File: src/rtl/core_pkg.sv
// Shared core definitions: widths, reset PC, NOP encoding and base opcodes.
// Imported by the fetch stage, its buffer, and the decode stage.
package core_pkg;

    localparam int PC_W   = 12;
    localparam int INST_W = 32;

    localparam logic [INST_W-1:0] NOP_INST = 32'h0000_0013;
    localparam logic [PC_W-1:0]   RESET_PC = 12'h000;

    // RV32I major opcodes (inst[6:0]) shared with decode
    localparam logic [6:0] OP_LUI    = 7'b0110111;
    localparam logic [6:0] OP_AUIPC  = 7'b0010111;
    localparam logic [6:0] OP_JAL    = 7'b1101111;
    localparam logic [6:0] OP_JALR   = 7'b1100111;
    localparam logic [6:0] OP_BRANCH = 7'b1100011;
    localparam logic [6:0] OP_LOAD   = 7'b0000011;
    localparam logic [6:0] OP_STORE  = 7'b0100011;
    localparam logic [6:0] OP_IMM    = 7'b0010011;
    localparam logic [6:0] OP_REG    = 7'b0110011;
    localparam logic [6:0] OP_SYSTEM = 7'b1110011;

    // Fetch -> decode bundle
    typedef struct packed {
        logic [PC_W-1:0]   pc;
        logic [INST_W-1:0] inst;
    } if_id_t;

    // Word-align a byte address (drop the two low bits)
    function automatic logic [PC_W-1:0] word_align(input logic [PC_W-1:0] a);
        return {a[PC_W-1:2], 2'b00};
    endfunction

endpackage

File: src/rtl/fetch_fifo.sv
// Fetch buffer: DEPTH-entry FIFO of {pc, inst} pairs with flush.
// Ports: push/push_pc/push_inst in, pop, flush; count and head (NOP/0 when empty) out.
module fetch_fifo
    import core_pkg::*;
#(
    parameter int P_W   = PC_W,
    parameter int I_W   = INST_W,
    parameter int DEPTH = 2,
    localparam int CNT_W = $clog2(DEPTH + 1),
    localparam int AW    = (DEPTH > 1) ? $clog2(DEPTH) : 1
) (
    input  logic             clk,
    input  logic             rst,
    input  logic             push,
    input  logic [P_W-1:0]   push_pc,
    input  logic [I_W-1:0]   push_inst,
    input  logic             pop,
    input  logic             flush,
    output logic [CNT_W-1:0] count,
    output logic             head_valid,
    output logic [P_W-1:0]   head_pc,
    output logic [I_W-1:0]   head_inst
);

    logic [P_W-1:0] pc_mem   [DEPTH];
    logic [I_W-1:0] inst_mem [DEPTH];
    logic [AW-1:0]  wr_ptr;
    logic [AW-1:0]  rd_ptr;
    logic           do_push;
    logic           do_pop;

    assign head_valid = (count != '0);
    assign do_pop     = pop && head_valid;
    assign do_push    = push && !flush;

    // DEPTH is a power of two, so pointers wrap naturally
    always_ff @(posedge clk or posedge rst) begin
        if (rst) begin
            wr_ptr <= '0;
            rd_ptr <= '0;
            count  <= '0;
        end else if (flush) begin
            wr_ptr <= '0;
            rd_ptr <= '0;
            count  <= '0;
        end else begin
            if (do_push)
                wr_ptr <= wr_ptr + AW'(1);
            if (do_pop)
                rd_ptr <= rd_ptr + AW'(1);
            count <= count + CNT_W'(do_push) - CNT_W'(do_pop);
        end
    end

    // Payload storage needs no reset: empty entries are masked at the head
    always_ff @(posedge clk) begin
        if (do_push) begin
            pc_mem[wr_ptr]   <= push_pc;
            inst_mem[wr_ptr] <= push_inst;
        end
    end

    assign head_pc   = head_valid ? pc_mem[rd_ptr] : '0;
    assign head_inst = head_valid ? inst_mem[rd_ptr] : I_W'(NOP_INST);

endmodule

File: src/rtl/if_fetch.sv
// Instruction fetch: owns the PC, reads the sync ROM, buffers {pc, inst} for decode.
// Ports: clk, rst; imem_ce_o/addr_o/data_i; stall_i, redirect_i/pc_i; valid_o, pc_o, inst_o.
module if_fetch
    import core_pkg::*;
#(
    parameter int              PC_W     = core_pkg::PC_W,
    parameter int              INST_W   = core_pkg::INST_W,
    parameter logic [PC_W-1:0] RESET_PC = core_pkg::RESET_PC,
    parameter int              DEPTH    = 2
) (
    input  logic              clk,
    input  logic              rst,
    output logic              imem_ce_o,
    output logic [PC_W-1:0]   imem_addr_o,
    input  logic [INST_W-1:0] imem_data_i,
    input  logic              stall_i,
    input  logic              redirect_i,
    input  logic [PC_W-1:0]   redirect_pc_i,
    output logic              valid_o,
    output logic [PC_W-1:0]   pc_o,
    output logic [INST_W-1:0] inst_o
);

    localparam int CNT_W = $clog2(DEPTH + 1);
    localparam int OCC_W = CNT_W + 1;

    logic [PC_W-1:0]  fetch_pc;
    logic [PC_W-1:0]  inflight_pc;
    logic             inflight;
    logic             kill;
    logic [CNT_W-1:0] count;
    logic [OCC_W-1:0] occ;
    logic [PC_W-1:0]  redirect_tgt;
    logic             pop;
    logic             push;
    logic             issue;

    assign redirect_tgt = redirect_pc_i & ~PC_W'(3);

    assign pop  = valid_o && !stall_i && !redirect_i;
    assign push = inflight && !kill;

    // Credit: buffered + in-flight after this cycle's pop must fit,
    // so a response never arrives at a full buffer.
    assign occ   = OCC_W'(count) + OCC_W'(inflight) - OCC_W'(pop);
    assign issue = !rst && !redirect_i && (occ < OCC_W'(DEPTH));

    assign imem_ce_o   = issue;
    assign imem_addr_o = fetch_pc;

    always_ff @(posedge clk or posedge rst) begin
        if (rst) begin
            fetch_pc    <= RESET_PC;
            inflight_pc <= RESET_PC;
            inflight    <= 1'b0;
            kill        <= 1'b0;
        end else begin
            inflight <= issue;
            kill     <= redirect_i ? inflight : 1'b0;
            if (issue)
                inflight_pc <= fetch_pc;
            if (redirect_i)
                fetch_pc <= redirect_tgt;
            else if (issue)
                fetch_pc <= fetch_pc + PC_W'(4);
        end
    end

    // Redirect doubles as flush; the flush also drops a same-cycle response
    fetch_fifo #(
        .P_W   (PC_W),
        .I_W   (INST_W),
        .DEPTH (DEPTH)
    ) u_fifo (
        .clk        (clk),
        .rst        (rst),
        .push       (push),
        .push_pc    (inflight_pc),
        .push_inst  (imem_data_i),
        .pop        (pop),
        .flush      (redirect_i),
        .count      (count),
        .head_valid (valid_o),
        .head_pc    (pc_o),
        .head_inst  (inst_o)
    );

endmodule

File: config.mk
export PLATFORM = ihp-sg13g2
export DESIGN_NAME = if_fetch
export DESIGN_NICKNAME = d
export VERILOG_FILES = /design/src/rtl/core_pkg.sv /design/src/rtl/fetch_fifo.sv /design/src/rtl/if_fetch.sv
export SDC_FILE = /design/constraint.sdc
export NUM_CORES = 1
export LEC_CHECK = 0
export ABC_AREA = 1
export BUFFER_PORTS_ARGS = -buffer_cell sg13g2_buf_1
export CAP_MARGIN = 5
export CORE_MARGIN = 20
export CORE_UTILIZATION = 50
export CTS_CLUSTER_DIAMETER = 80
export CTS_CLUSTER_SIZE = 4
export DETAILED_ROUTE_END_ITERATION = 16
export GPL_TIMING_DRIVEN = 0
export PLACE_DENSITY = 0.77
export SKIP_LAST_GASP = 1
export SYNTH_ARGS = -nofsm -noshare
export SYNTH_HDL_FRONTEND = slang
export SYNTH_SLANG_ARGS = --single-unit
File: constraint.sdc
create_clock -name clk -period 3.19 [get_ports clk]
set_input_delay 0.638 -clock clk [delete_from_list [all_inputs] [get_ports clk]]
set_output_delay 0.638 -clock clk [all_outputs]
set_load 0.02 [all_outputs]
==> results of run 1 <==
[sequential cells by signal, summed over array words and instances, names as in the netlist, 2 cells and up]
register         cells
imem_addr_o         10
inflight_pc         10
u_fifo.count         2
u_fifo.inst_mem     64
u_fifo.pc_mem       20
[cell type report]
cell class	instances	area, um2
Clock inverter	2	10.9
Clock buffer	17	392
Tie cell	88	639
Inverter	102	566
Sequential cell	110	5390
Buffer	41	423
Multi-Input combinational cell	360	3060
Timing Repair Buffer	138	1000
Fill cell	970	6680
[critical path, stage by stage (launching register included)]
cell      delay (ns)
dfrbpq_1        0.17
buf_1           0.09
buf_2           0.10
buf_1           0.18
buf_1           0.16
buf_1           0.22
o21ai_1         0.11
a21oi_1         0.11
buf_1           0.15
[layer usage]
metal   global-route usage, %  up-vias
Metal1                      -     2441
Metal2                   22.9     2057
Metal3                   12.8      116
Metal4                      0        2
Metal5                      0        -
[cells in the mapped netlist]
| library cell | instances | share of area [%] |
|---|---|---|
| buf_8 | 2 | 0.50 |
| nor3_1 | 1 | 0.096 |
| nor2_1 | 5 | 0.38 |
| dfrbpq_1 | 110 | 57 |
| a21oi_1 | 43 | 4.1 |
| o21ai_1 | 140 | 13 |
| inv_4 | 1 | 0.12 |
| tiehi | 1 | 0.077 |
| inv_1 | 98 | 5.6 |
| nand2_1 | 132 | 10 |
| nor2b_1 | 3 | 0.29 |
| nand3b_1 | 1 | 0.13 |
| buf_2 | 3 | 0.29 |
| nand3_1 | 22 | 2.1 |
| inv_2 | 3 | 0.23 |
| buf_1 | 24 | 1.8 |
| nand4_1 | 1 | 0.12 |
| nor2_2 | 3 | 0.35 |
| nor3_2 | 2 | 0.35 |
| nand2_2 | 5 | 0.58 |
| tielo | 1 | 0.077 |
| xnor2_1 | 1 | 0.15 |
| buf_4 | 12 | 1.8 |
| a21oi_2 | 1 | 0.15 |
[path summary, 6_finish.rpt]
path | startpoint | to | depth (start not counted)
max reg2reg | inflight | u_fifo.pc_mem[0][4] | 9
min reg2reg | u_fifo.inst_mem[1][24] | u_fifo.inst_mem[1][24] | 2
min | u_fifo.inst_mem[1][24] | u_fifo.inst_mem[1][24] | 2
max in group asynchronous | rst | inflight_pc[2] | 4
min in group asynchronous | rst | u_fifo.count[0] | 4
max | u_fifo.rd_ptr | pc_o[8] | 8
[power by group through the flow]
stage | clock network, W | registers (W) | logic, W
floorplan | 0 | 0.00237 | 0.000289
global placement | 0 | 0.00238 | 0.000391
detailed placement | 0 | 0.00239 | 0.000422
CTS | 0.000717 | 0.00237 | 0.000427
global route | 0.000765 | 0.00239 | 0.000489
finish | 0.000704 | 0.00237 | 0.000428
[cells by family after synthesis]
family,synth area share [%]
buffers and inverters,10.5
AND/OR/NAND/NOR,14.5
AO/OA/AOI/OAI,17.7
other,0.154
flip-flops,57.0
XOR/XNOR,0.154
[stage by stage]
stage               setup WS, ns  hold WS (ns)  instance area (um2)  power (W)
global placement           0.649         0.277                10800    0.00277
global route               0.760         0.304                11500    0.00364
detailed placement         0.943         0.281                11100    0.00281
floorplan                   1.06         0.267                10100    0.00266
CTS                        0.901         0.292                11500    0.00351
finish                     0.912         0.287                11500    0.00350
==> reports/qor.yml, run 1 <==
pwr:
  power.share.switching_pct: 20.0
  p_int_w: 0.00280
  ir_drop_mv: 7.18
  leakage_nw: 470
  power_frac_clock_pct: 20.1
  p_comb_share_pct: 12.2
  power.density_mw_per_mm2: 305
  p_switching_w: 0.000702
  power_frac_seq_pct: 67.7
drt:
  final_antenna_net_count: 0
  wl_per_cell_um: 22.9
  drcViolationCount: 0
  drtIter0Drc: 237
  viasPerCell: 5.38
  vias: 4616
  route.metal4.wl_um: 680
  firstDrtPassIters: 4
  drt_wl_total_mm: 19.7
  metal3_length_mm: 8.36
  wl_metal2_mm: 10.6
  top_layer: "Metal5"
synthesis:
  synth_cell_types: 24
  avgSynthCellArea_um2: 15.4
  synth_area_mm2: 0.00945
  ys_seq_area_share_pct: 57.0
  syn_inst: 615
  ys_ff_latch: 110
  synth_warnings: 1
sta:
  slew_headroom_pct: 90.7
  worst_pin_slew_ns: 0.234
  hold_viol_final: 0
  setup_tns_ns: 0
  period_share_pct: 71.4
  drv_fanout: 1
  final_max_slew_viol_count: 0
  rsz0062_at_grt: "no"
  period_needed_ns: 2.28
  clock_skew_ns: 0.00409
  setup_viol_count_final: 0
  max_freq_mhz: 439
global_routing:
  grt_antenna_before_repair: 0
  grt_max_degree: 17
  grt_pass1_wl_mm: 30.8
  gr-total-overflow: 0
  grt_pass1_vias: 4716
  grt_usage_pct: 8.64
clock_tree:
  cts_setup_buffers: 0
  htree_levels: 4
  cts_resized: 0
  clockRootBuffer: "buf_4"
  cts_tree: "built"
  cts_hold_buffers: 0
  clk_pin_slew_ns: 0.04
  clock-sinks: 110
  cts_buffers: 17
  insertion_delay_ns: 0.34
  ctsLongestPathBuffers: 2
layout:
  layout-drive-gt1-share_pct: 5.71
  final_cells: 858
  area_growth_pct: 21.5
  antenna_cells: 0
  mostFrequentLayoutCells: "buf_1, o21ai_1, nand2_1"
  post-route-util_pct: 63.2
  num-nets-final: 906
  final_common_cell: "buf_1"
floorplanning:
  die_w_um: 178
  pin_count: 106
  n_tap_cell: 0
  dieHeight_um: 178
  initial_core_util_pct: 52.1
  die_area_mm2: 0.0315
  num_rows: 35
  core_mm2: 0.0182
run_status:
  violations: "max-fanout violations"
  outcome: "finished with violations"
worst_setup_path:
  worstPathArrival_ns: 1.64
  r2r_slack_ns: 1.75
  crit_type: "flip-flop to primary output"
  worstSetupEndpointType: "primary output"
  worstPathRequired_ns: 2.55
  start_kind: "flip-flop"
  cp_max_fo: 8
flow_run:
  cap_violations: 0
placement:
  place_inst: 839
  finalWeightedCongestion: 0.528
  hpwlAfterDp_mm: 15.8
  io_buffers: 98
min_path:
  hp-class: "flip-flop to flip-flop"
Note: power is estimated with default switching activity, not from simulation.
==> run 2, diff against run 1 <==
--- a/config.mk
+++ b/config.mk
@@ -14,7 +14,7 @@
 export CTS_CLUSTER_SIZE = 4
 export DETAILED_ROUTE_END_ITERATION = 16
 export GPL_TIMING_DRIVEN = 0
-export PLACE_DENSITY = 0.77
+export PLACE_DENSITY = 0.8
 export SKIP_LAST_GASP = 1
 export SYNTH_ARGS = -nofsm -noshare
 export SYNTH_HDL_FRONTEND = slang
==> constraint.sdc (replaced) <==
create_clock -name clk -period 1.9 [get_ports clk]
set_input_delay 0.38 -clock clk [delete_from_list [all_inputs] [get_ports clk]]
set_output_delay 0.38 -clock clk [all_outputs]
set_load 0.02 [all_outputs]
==> run 2 against run 1 <==
Against the previous run: power rose by 68%; sequential share of layout area fell by 0.12 points; flip-flop and latch count did not move; the flow still finishes with violations (max-fanout violations); clock-buffer cell count did not move; critical path type unchanged; cell area rose by 0.25%; core utilization rose by 0.16 points; worst hold slack got worse by 0.068 ns; die area did not move; critical path depth fell by 1; clock skew barely moved; final cell count did not move.
==> reports/qor.yml, run 2 (synthesis results as in run 1) <==
drt:
  wl_metal2_mm: 10.7
  vias: 4599
  wl_per_cell_um: 22.8
  firstDrtPassIters: 4
  top_layer: "Metal5"
  drt_wl_total_mm: 19.6
  viasPerCell: 5.36
  route.metal4.wl_um: 838
  drtIter0Drc: 252
  final_antenna_net_count: 0
  metal3_length_mm: 8.05
  drcViolationCount: 0
worst_setup_path:
  crit_start: "u_fifo.rd_ptr"
  worstPathRequired_ns: 1.52
  worstPathArrival_ns: 1.39
  cp-endpoint: "inst_o[22]"
  reg2reg_from: "inflight"
  r2r_slack_ns: 0.46
  reg2reg_depth: 9
  cp_max_fo: 8
  crit_type: "flip-flop to primary output"
  start_kind: "flip-flop"
  worstSetupEndpointType: "primary output"
  r2r-end: "u_fifo.inst_mem[0][5]"
floorplanning:
  die_area_mm2: 0.0315
  n_tap_cell: 0
  pin_count: 106
  die_w_um: 178
  core_mm2: 0.0182
  num_rows: 35
  dieHeight_um: 178
  initial_core_util_pct: 52.1
sta:
  clock_skew_ns: 0.00410
  drv_fanout: 1
  slew_headroom_pct: 90.4
  setup_viol_count_final: 0
  hold_viol_final: 0
  max_freq_mhz: 564
  period_needed_ns: 1.77
  rsz0062_at_grt: "no"
  period_share_pct: 93.4
  setup_tns_ns: 0
  final_max_slew_viol_count: 0
  worst_pin_slew_ns: 0.240
layout:
  area_growth_pct: 21.8
  antenna_cells: 0
  num-nets-final: 906
  final_cells: 858
  largest_reg_flops: 64
  mostFrequentLayoutCells: "buf_1, o21ai_1, nand2_1"
  layout-drive-gt1-share_pct: 6.88
  final_common_cell: "buf_1"
  reg.largest.list: "u_fifo.inst_mem x64, u_fifo.pc_mem x20"
  largest-register: "u_fifo.inst_mem"
placement:
  io_buffers: 98
  place_inst: 839
  finalWeightedCongestion: 0.528
  hpwlAfterDp_mm: 15.9
clock_tree:
  insertion_delay_ns: 0.34
  cts_buffers: 17
  cts_hold_buffers: 0
  clk_pin_slew_ns: 0.04
  clock-sinks: 110
  ctsLongestPathBuffers: 2
  cts_tree: "built"
  htree_levels: 4
  clockRootBuffer: "buf_4"
pwr:
  leakage_nw: 465
  power.density_mw_per_mm2: 510
  ir_drop_mv: 8.05
min_path:
  hp-class: "primary input to flip-flop"
global_routing:
  grt_pass1_vias: 4717
  gr-total-overflow: 0
  grt_usage_pct: 8.52
  grt_antenna_before_repair: 0
  grt_max_degree: 17
  grt_pass1_wl_mm: 30.6
run_status:
  violations: "max-fanout violations"
  outcome: "finished with violations"
flow_run:
  cap_violations: 0
-- run 2: per-layer routing --
layer	global-route usage [%]	vias up
Metal3	12.3	142
Metal5	0	-
Metal1	-	2438
Metal2	22.9	2017
Metal4	0.246	2
-- run 2: worst max-delay path: stages (launching register included) --
cell	delay, ns
dfrbpq_1	0.17
buf_1	0.08
buf_2	0.10
buf_2	0.12
buf_1	0.13
buf_1	0.21
a21oi_1	0.12
buf_1	0.13
-- run 2: what timing repair did --
action | CTS | global route
endpoints found under the setup margin | 13 | 36
resized for setup | 2 | 10
setup buffers | 0 | 0
hold endpoints to repair | 0 | 0
gates cloned | 0 | 0
-- run 2: power breakdown --
| part | switching (W) | internal, W |
|---|---|---|
| registers | 0.000177 | 0.00380 |
| clock network | 0.000527 | 0.000639 |
| logic | 0.000461 | 0.000263 |
| total | 0.00116 | 0.00470 |
-- run 2: how the worst min path moves through the flow --
stage	startpoint	cells past startpoint	slack [ns]	end
2_1_floorplan	inflight_pc[10]	2	0.27	inflight_pc[10]
3_3_place_gp	u_fifo.inst_mem[1][17]	2	0.28	u_fifo.inst_mem[1][17]
3_5_place_dp	u_fifo.inst_mem[1][19]	2	0.28	u_fifo.inst_mem[1][19]
4_1_cts	redirect_pc_i[2]	3	0.20	imem_addr_o[2]
5_1_grt	redirect_pc_i[2]	3	0.20	imem_addr_o[2]
6_report	redirect_pc_i[2]	3	0.22	imem_addr_o[2]
-- run 2: final cells by class --
class                   instances  area [um2]
clock buffers                  17         392
plain buffers                  41         425
fillers                       986        6650
clock inverters                 2        10.9
multi-input cells             360        3060
flip-flops and latches        110        5390
tie cells                      88         639
inverters                     102         566
repair buffers                138        1030
-- run 2: through the flow --
step,worst slack [ns],instance area (um2),power (W),hold slack [ns],util [%]
2_1_floorplan,0.287,10100,0.00446,0.267,-
3_3_place_gp,-0.118,10800,0.00464,0.277,59.4
3_5_place_dp,0.201,11100,0.00473,0.281,61.0
4_1_cts,-0.0139,11500,0.00589,0.200,63.2
5_1_grt,0.00388,11500,0.00611,0.201,63.4
6_report,0.126,11500,0.00587,0.219,63.4
==> run 3, diff against run 2 <==
--- a/config.mk
+++ b/config.mk
@@ -13,7 +13,6 @@
 export CTS_CLUSTER_DIAMETER = 80
 export CTS_CLUSTER_SIZE = 4
 export DETAILED_ROUTE_END_ITERATION = 16
-export GPL_TIMING_DRIVEN = 0
 export PLACE_DENSITY = 0.8
 export SKIP_LAST_GASP = 1
 export SYNTH_ARGS = -nofsm -noshare
==> run 3 against run 2 <==
Against the previous run: the flow still finishes with violations (max-fanout violations); wire length is 13% lower; critical path depth stayed put; die area stayed put; largest cell class unchanged; largest power group unchanged.
==> reports/qor.yml, run 3 (synthesis results as in run 1) <==
run_status:
  outcome: "finished with violations"
  violations: "max-fanout violations"
clock_tree:
  clk_pin_slew_ns: 0.04
  cts_resized: 0
  cts_buffers: 17
  cts_setup_buffers: 0
  cts_hold_buffers: 0
  ctsLongestPathBuffers: 2
  clock-sinks: 110
  insertion_delay_ns: 0.34
  cts_tree: "built"
  clockRootBuffer: "buf_4"
  htree_levels: 4
sta:
  setup_tns_ns: 0
  period_share_pct: 90.6
  setup_viol_count_final: 0
  final_max_slew_viol_count: 0
  rsz0062_at_grt: "no"
  period_needed_ns: 1.72
  slew_headroom_pct: 90.7
  clock_skew_ns: 0.00366
  drv_fanout: 1
  worst_pin_slew_ns: 0.233
  hold_slack_ns: 0.224
  max_freq_mhz: 581
  hold_viol_final: 0
drt:
  route.metal4.wl_um: 288
  drt_wl_total_mm: 17.0
  firstDrtPassIters: 4
  drtIter0Drc: 173
  wl_metal2_mm: 9.51
  drcViolationCount: 0
  wl_per_cell_um: 20.2
  viasPerCell: 5.22
  final_antenna_net_count: 0
  metal3_length_mm: 7.16
  vias: 4380
global_routing:
  grt_antenna_before_repair: 0
  grt_pass1_wl_mm: 27.1
  grt_max_degree: 17
  grt_pass1_vias: 4494
  gr-total-overflow: 0
  grt_usage_pct: 7.40
worst_setup_path:
  crit_type: "flip-flop to primary output"
  r2r-end: "u_fifo.inst_mem[0][25]"
  reg2reg_from: "inflight"
  r2r_slack_ns: 0.67
  cp_max_fo: 8
  reg2reg_depth: 6
  worstPathArrival_ns: 1.34
  start_kind: "flip-flop"
  worstPathRequired_ns: 1.52
  worstSetupEndpointType: "primary output"
placement:
  io_buffers: 99
  hpwlAfterDp_mm: 13.8
  placed_area_mm2: 0.0108
  finalWeightedCongestion: 0.525
  place_inst: 820
floorplanning:
  pin_count: 106
  die_area_mm2: 0.0315
  n_tap_cell: 0
  die_w_um: 178
  num_rows: 35
  core_mm2: 0.0182
  initial_core_util_pct: 52.1
  dieHeight_um: 178
pwr:
  power_frac_clock_pct: 20.0
  power.share.switching_pct: 19.6
  power_w: 0.00584
  power.density_mw_per_mm2: 519
  p_switching_w: 0.00115
  leakage_nw: 488
  power_frac_seq_pct: 68.2
  ir_drop_mv: 9.55
  p_comb_share_pct: 11.8
  p_int_w: 0.00469
layout:
  final_cell_area_mm2: 0.0112
  reg.largest.list: "u_fifo.inst_mem x64, u_fifo.pc_mem x20"
  largest_reg_flops: 64
  final_cells: 839
  final_common_cell: "buf_1"
  area_growth_pct: 19.0
  antenna_cells: 0
  layout-drive-gt1-share_pct: 4.41
  num-nets-final: 887
  mostFrequentLayoutCells: "buf_1, o21ai_1, nand2_1"
  largest-register: "u_fifo.inst_mem"
min_path:
  hp-class: "primary input to flip-flop"
  min_to: "u_fifo.inst_mem[1][13]"
  hold-path-cell-count: 3
  hp-start: "imem_data_i[13]"
flow_run:
  cap_violations: 0
run 3: cell types whose count changed in the layout (fill, tap and decap cells not counted), sizes merged:
cell / previous run / this run
buf: 196 / 177
run 3: final cells by class:
class | instances | area (um2)
fillers | 953 | 6910
flip-flops and latches | 110 | 5390
multi-input cells | 360 | 3060
repair buffers | 160 | 1190
tie cells | 88 | 639
inverters | 102 | 568
clock buffers | 17 | 392
clock inverters | 2 | 10.9
run 3: how the worst max path moves through the flow:
stage | to | slack, ns | cells after the start | startpoint
final | pc_o[6] | 0.18 | 7 | u_fifo.count[0]
after global routing | pc_o[6] | 0.06 | 7 | u_fifo.count[0]
after CTS | pc_o[6] | 0.08 | 7 | u_fifo.count[0]
after detailed placement | inflight_pc[3] | 0.35 | 10 | redirect_i
after global placement | u_fifo.pc_mem[0][5] | 0.42 | 6 | redirect_i
after floorplan | imem_ce_o | 0.29 | 5 | rst
run 3: metal layers:
layer   track usage (%)  share of wire [%]  vias up
Metal5                0                  0        -
Metal4                0                1.7        0
Metal3             11.1                 42       64
Metal2             19.5                 56     1911
Metal1                -                  -     2405
run 3: power groups by stage:
stage               registers, W  logic [W]  clock network [W]
CTS                      0.00398   0.000689            0.00119
global placement         0.00399   0.000647                  0
detailed placement       0.00401   0.000683                  0
finish                   0.00398   0.000686            0.00117
floorplan                0.00398   0.000484                  0
global route             0.00401   0.000789            0.00128
run 3: per-stage QoR:
step	setup WS, ns	util, %
2_1_floorplan	0.287	-
3_3_place_gp	0.423	59.7
3_5_place_dp	0.345	59.7
4_1_cts	0.0841	61.9
5_1_grt	0.0602	61.9
6_report	0.179	61.9
run 3: critical path, cell delays in order (launching register included):
cell and delay [ns]:
dfrbpq_1 0.20, nor2_1 0.06, inv_2 0.10, buf_8 0.11
buf_1 0.17, o21ai_1 0.09, a21oi_1 0.12, buf_1 0.15
